## src/rtl/mem_arbiter.sv

```systemverilog
// rtl/mem_arbiter.sv - icache/dcache memory arbiter with tag owner table (optional ARB_STARVE_GUARD_EN)
module mem_arbiter #(
    parameter int STARVE_LIMIT = 4
) (
    input  logic        clock,
    input  logic        reset,
    input  logic [1:0]  proc2Imem_command,
    input  logic [63:0] proc2Imem_addr,
    input  logic [1:0]  proc2Dmem_command,
    input  logic [63:0] proc2Dmem_addr,
    input  logic [63:0] proc2Dmem_data,
    output logic [3:0]  Imem2proc_response,
    output logic [63:0] Imem2proc_data,
    output logic [3:0]  Imem2proc_tag,
    output logic [3:0]  Dmem2proc_response,
    output logic [63:0] Dmem2proc_data,
    output logic [3:0]  Dmem2proc_tag,
    output logic [1:0]  proc2mem_command,
    output logic [63:0] proc2mem_addr,
    output logic [63:0] proc2mem_data,
    input  logic [3:0]  mem2proc_response,
    input  logic [63:0] mem2proc_data,
    input  logic [3:0]  mem2proc_tag,
    output logic [3:0]  I_outstanding,
    output logic [3:0]  D_outstanding,
    output logic        orphan_tag
);
    localparam logic [1:0] BUS_NONE = 2'd0;
    localparam logic [1:0] BUS_LOAD = 2'd1;

    if (STARVE_LIMIT < 1 || STARVE_LIMIT > 255) begin : g_bad_limit
        $error("mem_arbiter: STARVE_LIMIT must be in 1..255");
    end

    logic        i_req, d_req, grant_i, grant_d;
    logic        alloc, comp;
    logic [15:0] valid_q, valid_d, owner_q, owner_d;   // owner bit 1 = dcache
    logic [3:0]  i_cnt_d, d_cnt_d;
    logic        orphan_d;

    // Both requests are gated by reset so every combinational output reads 0 while held.
    assign i_req = reset && (proc2Imem_command != BUS_NONE);
    assign d_req = reset && (proc2Dmem_command != BUS_NONE);

`ifdef ARB_STARVE_GUARD_EN
    logic [7:0] starve_q, starve_d;
    logic       force_i;

    assign force_i = i_req && (starve_q >= 8'(STARVE_LIMIT));
    assign grant_i = i_req && (!d_req || force_i);

    always_comb begin
        starve_d = starve_q;
        if (!i_req || force_i || (grant_i && mem2proc_response != 4'd0))
            starve_d = 8'd0;
        else if (starve_q < 8'(STARVE_LIMIT))
            starve_d = starve_q + 8'd1;
    end

    always_ff @(posedge clock or negedge reset) begin
        if (!reset) starve_q <= 8'd0;
        else        starve_q <= starve_d;
    end
`else
    assign grant_i = i_req && !d_req;
`endif
    assign grant_d = d_req && !grant_i;

    always_comb begin
        proc2mem_command = BUS_NONE;
        proc2mem_addr    = 64'd0;
        proc2mem_data    = 64'd0;
        if (grant_d) begin
            proc2mem_command = proc2Dmem_command;
            proc2mem_addr    = proc2Dmem_addr;
            proc2mem_data    = proc2Dmem_data;
        end else if (grant_i) begin
            proc2mem_command = proc2Imem_command;
            proc2mem_addr    = proc2Imem_addr;
        end
    end

    assign Imem2proc_response = grant_i ? mem2proc_response : 4'd0;
    assign Dmem2proc_response = grant_d ? mem2proc_response : 4'd0;

    // Stores never come back with data, so they never own a tag.
    assign alloc = (proc2mem_command == BUS_LOAD) && (mem2proc_response != 4'd0);
    assign comp  = reset && (mem2proc_tag != 4'd0);

    always_comb begin
        Imem2proc_tag  = 4'd0;
        Imem2proc_data = 64'd0;
        Dmem2proc_tag  = 4'd0;
        Dmem2proc_data = 64'd0;
        if (comp && valid_q[mem2proc_tag]) begin
            if (owner_q[mem2proc_tag]) begin
                Dmem2proc_tag  = mem2proc_tag;
                Dmem2proc_data = mem2proc_data;
            end else begin
                Imem2proc_tag  = mem2proc_tag;
                Imem2proc_data = mem2proc_data;
            end
        end
    end

    // Completion is retired before allocation so a same-cycle reuse of a tag installs the new owner.
    always_comb begin
        valid_d  = valid_q;
        owner_d  = owner_q;
        orphan_d = 1'b0;
        if (comp) begin
            if (valid_q[mem2proc_tag]) valid_d[mem2proc_tag] = 1'b0;
            else                       orphan_d = 1'b1;
        end
        if (alloc) begin
            if (valid_d[mem2proc_response]) orphan_d = 1'b1;
            valid_d[mem2proc_response] = 1'b1;
            owner_d[mem2proc_response] = grant_d;
        end
        valid_d[0] = 1'b0;
        owner_d[0] = 1'b0;
        i_cnt_d = 4'd0;
        d_cnt_d = 4'd0;
        for (int k = 1; k < 16; k++) begin
            if (valid_d[k]) begin
                if (owner_d[k]) d_cnt_d = d_cnt_d + 4'd1;
                else            i_cnt_d = i_cnt_d + 4'd1;
            end
        end
    end

    always_ff @(posedge clock or negedge reset) begin
        if (!reset) begin
            valid_q       <= 16'd0;
            owner_q       <= 16'd0;
            I_outstanding <= 4'd0;
            D_outstanding <= 4'd0;
            orphan_tag    <= 1'b0;
        end else begin
            valid_q       <= valid_d;
            owner_q       <= owner_d;
            I_outstanding <= i_cnt_d;
            D_outstanding <= d_cnt_d;
            orphan_tag    <= orphan_d;
        end
    end
endmodule

```

## config.mk

```make
export PLATFORM = asap7
export DESIGN_NAME = mem_arbiter
export DESIGN_NICKNAME = d
export VERILOG_FILES = /design/src/rtl/mem_arbiter.sv
export SDC_FILE = /design/constraint.sdc
export NUM_CORES = 1
export LEC_CHECK = 0
export BUFFER_PORTS_ARGS = -buffer_cell BUFx2_ASAP7_75t_R
export CAP_MARGIN = 0
export CORE_AREA = 1 1 17.8 18
export CORNER = TC
export DETAILED_ROUTE_END_ITERATION = 6
export DIE_AREA = 0 0 18.8 19
export HOLD_SLACK_MARGIN = 12.0
export PLACE_DENSITY_LB_ADDON = 0.2
export RECOVER_POWER = 100
export SLEW_MARGIN = 20
export SYNTH_ARGS = -nofsm -noshare
export SYNTH_HDL_FRONTEND = slang
export SYNTH_SLANG_ARGS = --single-unit
```

## constraint.sdc

```tcl
# times in ps, capacitances in fF
create_clock -name clock -period 820 [get_ports clock]
set_input_delay 82 -clock clock [delete_from_list [all_inputs] [get_ports clock]]
set_output_delay 82 -clock clock [all_outputs]
set_load 2 [all_outputs]
```

* Word-level counts from Yosys, hierarchy flattened *
Cells that the tools add are included.

storage, ports and cells
  flip-flop bits (word level) = 39
  bits of input ports = 270
  word-level logic and storage cells = 150

operators by class
  $add $sub $neg = 28
  order comparisons = 4
  equality and inequality tests = 1
  multiplexer cells = 94
  bitwise logic cells = 3
  reduce and logical (&&, ||, !) cells = 15

operators by type and width
  cell                   count
  $mux W64               7
  $mux W4                62
  $add A4 B1 Y4 const B  28
  $mux W16               4
  $and A16 B16 Y16       1
  $bwmux W16             1
  $not A16 Y16           1
  $or A16 B16 Y16        1
  $mux W1                13
  $bmux W1 S4            3
  $lt A4 B5 Y1 const B   2
  $logic_and A1 B1 Y1    9
  $demux W1 S4           2
  $ge A4 B1 Y1 const B   2
  $reduce_bool A4 Y1     2
  $mux W2                2
  $reduce_bool A2 Y1     2
  $eq A2 B1 Y1 const B   1
  $logic_not A1 Y1       2

* Longest topological paths before layout *
Gate-level depths: netlist of the first run.

  depth in word-level cells = 54
  gate-level depth with buffers = 24
  mapped depth without buffers = 22

* Worst setup path before layout of the first run *
No wires, ideal clock.

  kind = input to register
  start = input proc2Imem_command[1]
  end = register I_outstanding[2]
  setup time = 18.9 ps
  data arrival time = 893.9 ps
  slack = -92.8 ps
  cell stages on the path = 22
  path buffers = 1
  cell sequence = INVx1 > AO21x1 > BUFx2 > NAND2x1 > OR4x2 > NOR2x1 > AO21x1 > NAND2x1 > FAx1 > FAx1 > OR3x1 > NAND2x1 > FAx1 > INVx1 > OR5x1 > OA21x2 > AND3x1 > OR4x1 > NAND2x1 > NOR2x1 > OA221x2 > XOR2x2

on the way
  word-level cells in the longest chain between the ends = 53
  elaborated cells between the ends (all ways) = 56

ends and longest elaborated chain
  what                    RTL line  RTL
  start: declaration      7         input logic [1:0] proc2Imem_command,
  $reduce_bool A2 Y1      42        assign i_req = reset && (proc2Imem_command != BUS_NONE);
  $logic_and A1 B1 Y1     42
  $logic_and A1 B1 Y1     65        assign grant_i = i_req && !d_req;
  $logic_not A1 Y1        67        assign grant_d = d_req && !grant_i;
  $logic_and A1 B1 Y1     67
  $mux W2                 73        if (grant_d) begin
  $eq A2 B1 Y1            87        assign alloc = (proc2mem_command == BUS_LOAD) && (mem2proc_response != 4'd0);
  $logic_and A1 B1 Y1     87
  (+38 left out)          n/a
  $mux W4                 125       if (valid_d[k]) begin
  $add A4 B1 Y4           127       else i_cnt_d = i_cnt_d + 4'd1;
  $mux W4                 126       if (owner_d[k]) d_cnt_d = d_cnt_d + 4'd1;
  $mux W4                 125
  $add A4 B1 Y4           127
  $mux W4                 126
  $mux W4 (*)             125
  via i_cnt_d[2]          38        logic [3:0] i_cnt_d, d_cnt_d;
  end signal: assignment  142       I_outstanding <= i_cnt_d;
  end: declaration        24        output logic [3:0] I_outstanding,

Mark *: on every way through the listed nets, which the timed path passes. The rest lies on a longest branch.

* Final worst setup path of the first run *
  start = input proc2Imem_command[1]
  end = register D_outstanding[2]

on the way
  word-level cells in the longest chain between the ends = 53
  elaborated cells between the ends (all ways) = 56

ends and longest elaborated chain
  what                    RTL line  RTL
  $reduce_bool A2 Y1      42
  $logic_and A1 B1 Y1     42
  $logic_and A1 B1 Y1     65
  $logic_not A1 Y1        67
  $logic_and A1 B1 Y1     67
  $mux W2                 73
  $eq A2 B1 Y1            87
  $logic_and A1 B1 Y1     87
  (+1 left out)           n/a
  via owner_d[1]          37        logic [15:0] valid_q, valid_d, owner_q, owner_d;
  (+37 left out)          n/a
  $mux W4 (*)             125
  $add A4 B1 Y4           126
  $mux W4                 126
  $mux W4 (*)             125
  $add A4 B1 Y4           126
  $mux W4                 126
  $mux W4 (*)             125
  via d_cnt_d[2]          38
  end signal: assignment  143       D_outstanding <= d_cnt_d;
  end: declaration        25        output logic [3:0] D_outstanding,

Marked as above.

==> results.yml, run 1 <==
outcome:
  status: "finished clean"
critical_path:
  crit_path_max_fanout: 4
  cp_data_required_time_ps: 861
  crit_chain: "BUFx2 > INVx8 > AO21x2 > NAND2x2 > OR4x2 > NOR2x1 > AO21x1 > INVx1 > AND2x2 > FAx1 > FAx1 > BUFx3 > XOR2x2 > FAx1 > BUFx3 > BUFx3 > XNOR2x2 > XNOR2x2 > XOR2x2 > XNOR2x2 > OR3x1 > FAx1 > BUFx3 > XNOR2x2"
  slowest_delay_ps: 67
  arrival_ps: 835
  start_kind: "input pin"
  end_kind: "flip-flop"
  path_class: "in2reg"
  cpMaxStageDelayCell: "FAx1"
power:
  seqPwrFrac_pct: 12.3
  comb_power_share_pct: 82.0
  peakVddDrop_uv: 2670
  p_clk_share_pct: 5.6
  total_power_uw: 680
  p_int_uw: 395
  p_per_area_nw_per_um2: 4900
  leakage_nw: 129
  p_sw_uw: 285
  switching_share_pct: 41.9
cts:
  cts_sinks: 39
  clock_path_buffers: 2
  cts_buffers: 5
  clk_latency_ps: 59
  clk_pin_slew_ps: 22
  postCtsResizedCells: 0
  tritoncts: "built"
  cts_root_buffer: "BUFx4"
  h-tree-depth: 2
placement:
  port_buffers: 552
  placed_cells: 1524
  post-place-ws_ps: -26.9
  place.gp.congestion: 0.703
  place_hpwl_um: 4800
die:
  die_h_um: 19
  io_pins: 553
  floorplan.initialDensity_pct: 32.1
  dieArea_um2: 357
  die_width_um: 18.8
  num_rows: 62
  core_um2: 280
timing:
  final.setup_skew_ps: 4.52
  worst_pin_slew_ps: 212
  max_freq_mhz: 1260
  drv_slew: 0
  period_minus_slack_ps: 794
  setup_viol: 0
  whs_ps: 61.9
  period_share_pct: 96.9
  fin_ws_ps: 25.6
  setup_tns_ps: 0
  rsz0062_at_grt: "false"
  finalHoldViolCount: 0
  relSlewSlack_pct: 33.7
synthesis:
  yosysSeqAreaShare_pct: 16.4
  synth_cell_types: 50
  ys_ff_latch: 39
  synth_xor_area_share_pct: 5.39
  synthAdderAreaFrac_pct: 3.24
  synth_area_per_cell_um2: 0.113
  synth-compound-area-share_pct: 28.1
  async_reset_ff_share_pct: 100
  ys.flop_type: "DFFASRHQNx1"
  yosys_warnings: 1
  synth_area_um2: 90.0
  synth_comb_area_leader: "simple AND/OR/NAND/NOR gates"
  synthCells: 795
  synthSimpleGateAreaFrac_pct: 38.9
global_routing:
  grt_pass1_vias: 9673
  grt_use_m4_pct: 16.3
  gr-usage-m2_pct: 32.8
  grt_overflow: 0
  grt_max_degree: 126
  grt_pass1_wl_um: 7030
  busiest_layer: "M2"
  track_usage_pct: 17.3
  gr-usage-m3_pct: 29.9
cells_and_area:
  final_nets: 1696
  final_layout_size_suffix_gt1_share_pct: 70.4
  stdcell_count: 1538
  antennaDiodeCount: 0
  fillers: 1742
  area_growth_pct: 54.3
detailed_routing:
  wl_per_cell_um: 3.49
  wl_um: 5370
  dr.pass1.iters: 4
  drtIter0Drc: 226
  route.detailed.drc: 0
  routed-via-count: 11000
  viasPerCell: 7.18
  drtAntennaViolNets: 0
flow_run:
  maxCapViolCount: 0
worst_hold_path:
  hold_path.class: "in2async"
-- power groups by stage --
stage | sequential [mW] | clock (mW) | combinational (mW)
after global routing | 0.0845 | 0.0402 | 0.579
after detailed placement | 0.0851 | 0 | 0.548
after CTS | 0.0837 | 0.0382 | 0.550
final | 0.0839 | 0.0384 | 0.558
after floorplan | 0.0831 | 0 | 0.401
after global placement | 0.0852 | 0 | 0.547
-- path summary, 6_finish.rpt --
kind	startpoint	to	slack, ps	cells past startpoint
min in group clock	owner_q[13]$_DFF_PN0_	owner_q[13]$_DFF_PN0_	64	1
worst min register to register	owner_q[13]$_DFF_PN0_	owner_q[13]$_DFF_PN0_	64	1
max in group asynchronous	reset	I_outstanding[1]$_DFF_PN0_	706	3
worst max register to register	valid_q[2]$_DFF_PN0_	D_outstanding[2]$_DFF_PN0_	92	18
worst min-delay path	reset	D_outstanding[3]$_DFF_PN0_	62	3
worst max-delay path	proc2Imem_command[1]	D_outstanding[2]$_DFF_PN0_	26	24
-- kinds of logic after synthesis --
logic type	count (synthesis)
other	1
AOI/OAI and AO/OA	205
buffers and inverters	115
adders and majority gates	15
DFF	39
xor gates and xnor gates	30
and+or+nand+nor	390
-- critical path: cells and delay by family --
| family | cells | cell delay, ps |
|---|---|---|
| xor+xnor | 6 | 204 |
| buf+inv | 7 | 149 |
| compound gates | 2 | 47 |
| fa+ha+maj | 4 | 223 |
| simple gates | 5 | 127 |
-- layer usage --
metal / vias up / routed length [µm] / part of all wire [%]
M7: - / 0 / 0
M5: 2 / 422 / 7.9
M6: 0 / 0 / 0
M2: 5576 / 1580 / 29
M3: 1301 / 2130 / 40
M4: 296 / 1240 / 23
M1: 3862 / - / -
-- cells in the final DEF (no fill, tap or decap), types with 24 or more instances in the layout --
master       instances
BUFx3               57
NAND2x1             52
AND3x1              24
AO22x1              65
BUFx2              577
AO21x1              36
INVx1               51
DFFASRHQNx1         39
TIEHIx1             39
AND2x2             246
-- cell usage after synthesis (2+ instances only) --
library cell / n / area share, %
AO22x1: 65 / 9.5
AOI211x1: 2 / 0.39
AO31x2: 2 / 0.52
INVx1: 52 / 2.5
OR2x2: 9 / 0.87
NOR2x1: 11 / 1.1
AO221x1: 3 / 0.49
BUFx2: 57 / 4.6
AND3x1: 24 / 2.3
FAx1: 13 / 2.9
NAND2x1: 53 / 5.1
AND2x2: 247 / 24
OA211x2: 23 / 3.0
AOI22x1: 4 / 0.65
OA21x2: 17 / 1.9
OR4x1: 6 / 0.68
XNOR2x1: 3 / 0.58
OA31x2: 6 / 1.5
AOI21x1: 23 / 3.0
AND4x1: 7 / 0.79
BUFx6f: 3 / 0.49
MAJx2: 2 / 0.29
OR3x1: 20 / 1.9
AO33x2: 2 / 0.32
XOR2x2: 8 / 1.4
NAND3x1: 2 / 0.36
OAI21x1: 12 / 1.6
XNOR2x2: 19 / 3.4
OR5x1: 2 / 0.26
OR4x2: 2 / 0.26
DFFASRHQNx1: 39 / 16
AO21x1: 37 / 3.6
AO211x2: 3 / 0.78
-- area by class of cell --
class,instances,area [µm²],share of cell area (%)
repair buffers,634,47.2,34.0
inverters,54,2.52,1.82
multi-input cells,640,68.2,49.1
flip-flops and latches,39,14.8,10.6
well taps,124,3.62,2.60
tie cells,39,1.71,1.23
clock buffers,8,0.860,0.619
-- registers in the layout, summed over array words and instances (netlist names) --
register	cells
I_outstanding	4
valid_q	15
owner_q	15
orphan_tag	1
D_outstanding	4
-- per-stage QoR --
step	area, µm²	util (%)
floorplan	92.1	-
global placement	138	49.2
detailed placement	138	49.3
CTS	139	49.6
global route	139	49.6
finish	139	49.6
-- what timing repair did --
item,4_1_cts,5_1_grt
endpoints found under the hold margin,0,0
hold buffers,0,0
setup buffers,0,4
setup endpoints to repair,0,1
Power figures use the tool's default switching activity.
==> run 2, diff against run 1 <==
--- a/config.mk
+++ b/config.mk
@@ -5,7 +5,7 @@
 export SDC_FILE = /design/constraint.sdc
 export NUM_CORES = 1
 export LEC_CHECK = 0
-export BUFFER_PORTS_ARGS = -buffer_cell BUFx2_ASAP7_75t_R
+export BUFFER_PORTS_ARGS = -buffer_cell BUFx4_ASAP7_75t_R
 export CAP_MARGIN = 0
 export CORE_AREA = 1 1 17.8 18
 export CORNER = TC
==> run 2 against run 1 <==
  * The flow now finishes with violations (slew limit)
  * Non-clock buffer count fell by 11
  * Flip-flop and latch count did not move
  * Cell area rose by 11%
  * Critical path type unchanged
  * Hold slack got worse by 19 ps
  * Routed wire length rose by 1.8%
  * Largest power group unchanged
  * Clock power rose by 1%
  * Clock skew rose by 0.88 ps
  * Utilization rose by 5.5 points
  * Largest cell class unchanged
  * Via count rose by 1.1%
==> results.yml, run 2 (same netlist as run 1, synthesis figures left out) <==
global_routing:
  grt_pass1_wl_um: 7250
  grt_max_degree: 121
  grt_overflow: 0
  track_usage_pct: 17.8
  grt_pass1_vias: 10100
detailed_routing:
  routed-via-count: 11200
  route.detailed.drc: 0
  wl_per_cell_um: 3.58
  dr.pass1.iters: 4
  drtIter0Drc: 273
  drtAntennaViolNets: 0
  viasPerCell: 7.31
  wl_um: 5470
timing:
  worst_pin_slew_ps: 389
  finalHoldViolCount: 0
  period_minus_slack_ps: 785
  rsz0062_at_grt: "false"
  relSlewSlack_pct: -21.6
  fin_ws_ps: 35.0
  max_freq_mhz: 1270
  setup_viol: 0
  whs_ps: 43.2
  period_share_pct: 95.7
  drv_slew: 121
  final.setup_skew_ps: 5.39
power:
  leakage_nw: 164
  switching_share_pct: 40.6
  peakVddDrop_uv: 2330
  p_clk_share_pct: 5.5
  seqPwrFrac_pct: 11.9
  p_int_uw: 418
  comb_power_share_pct: 82.6
  p_sw_uw: 286
  total_power_uw: 704
  p_per_area_nw_per_um2: 4560
cts:
  clk_latency_ps: 59
  clock_path_buffers: 2
  clk_pin_slew_ps: 28
  cts_buffers: 5
  cts_root_buffer: "BUFx4"
  cts_hold_buffers: 0
  tritoncts: "built"
  cts_sinks: 39
  h-tree-depth: 2
cells_and_area:
  final_area_um2: 154
  final_common_cell: "BUFx4"
  most-common-layout-cells: "BUFx4, AND2x2, AO22x1, NAND2x1, INVx1"
  final_nets: 1685
  antennaDiodeCount: 0
  reg.largest.list: "owner_q (15), valid_q (15)"
  area_growth_pct: 71.3
  final_layout_size_suffix_gt1_share_pct: 70.2
  final_util_pct: 55.0
critical_path:
  end_kind: "flip-flop"
  crit_path_max_fanout: 4
  path_class: "in2reg"
  arrival_ps: 827
  reg2reg_to: "I_outstanding[1]$_DFF_PN0_"
  worstRegToRegCells: 21
  cp_data_required_time_ps: 862
  r2r_setup_slack_ps: 101
  start_kind: "input pin"
  r2r-start: "valid_q[2]$_DFF_PN0_"
die:
  die_h_um: 19
  num_rows: 62
  core_um2: 280
  dieArea_um2: 357
  io_pins: 553
  floorplan.initialDensity_pct: 32.1
  die_width_um: 18.8
flow_run:
  maxCapViolCount: 0
placement:
  place_hpwl_um: 4890
  port_buffers: 552
  placed_area_um2: 154
  post-place-ws_ps: -25.2
  place.gp.congestion: 0.712
outcome:
  violations: "slew limit"
  status: "complete, but fails checks"
worst_hold_path:
  hold_path.class: "in2async"
## run 2: cell type report
| type | instances | area [µm²] |
|---|---|---|
| well taps | 124 | 3.62 |
| multi-input cells | 640 | 68.3 |
| fillers | 1627 | 126 |
| tie cells | 39 | 1.71 |
| repair buffers | 623 | 62.4 |
| clock inverters | 1 | 0.0875 |
| flip-flops and latches | 39 | 14.8 |
| inverters | 54 | 2.54 |
| clock buffers | 7 | 0.787 |
## run 2: power by group through the flow
stage	Sequential, mW	Clock [mW]	Combinational (mW)
floorplan	0.0831	0	0.401
detailed placement	0.0849	0	0.585
CTS	0.0833	0.0385	0.586
finish	0.0835	0.0389	0.582
global route	0.0842	0.0404	0.604
global placement	0.0848	0	0.580
## run 2: worst max path at each step
stage	start	end	slack, ps	depth (start not counted)
3_3_place_gp	proc2Imem_command[1]	D_outstanding[2]$_DFF_PN0_	-17	23
4_1_cts	proc2Dmem_command[1]	D_outstanding[2]$_DFF_PN0_	33	23
6_report	proc2Imem_command[1]	D_outstanding[3]$_DFF_PN0_	35	24
3_5_place_dp	proc2Dmem_command[1]	D_outstanding[2]$_DFF_PN0_	-25	23
2_1_floorplan	proc2Imem_command[1]	I_outstanding[2]$_DFF_PN0_	-63	22
5_1_grt	proc2Imem_command[1]	D_outstanding[3]$_DFF_PN0_	4	23
## run 2: through the flow
step	cells	setup TNS, ps
2_1_floorplan	833	-207
3_3_place_gp	1515	-30.2
3_5_place_dp	1517	-47.4
4_1_cts	1525	0
5_1_grt	1527	0
6_report	1527	0
## run 2: layer usage
layer	vias up	GRT usage (%)	part of all wire, %	wire, µm
M7	-	0	0	0
M6	0	0	0	0
M5	2	8.11	8.5	463
M4	311	17.9	24	1310
M3	1371	30.8	39	2160
M2	5636	32.3	28	1540
M1	3840	-	-	-
## run 2: timing repair
action / CTS / global route
endpoints found under the setup margin: 0 / 1
gates resized for setup: 0 / 3
setup buffers: 0 / 3
## run 2: worst max-delay path, cell delays in order
cell and delay, ps:
BUFx4f 18, INVx8 7, AO21x1 30, NAND2x2 12
OR4x2 49, NOR2x1 14, AO21x1 21, INVx1 12
AND2x2 23, FAx1 67, FAx1 70, BUFx3 32
NAND2x2 14, FAx1 61, XOR2x2 49, BUFx3 20
INVx1 10, OR4x1 38, AO21x1 27, FAx1 42
INVx1 19, FAx1 54, AND2x2 28, AO221x1 23
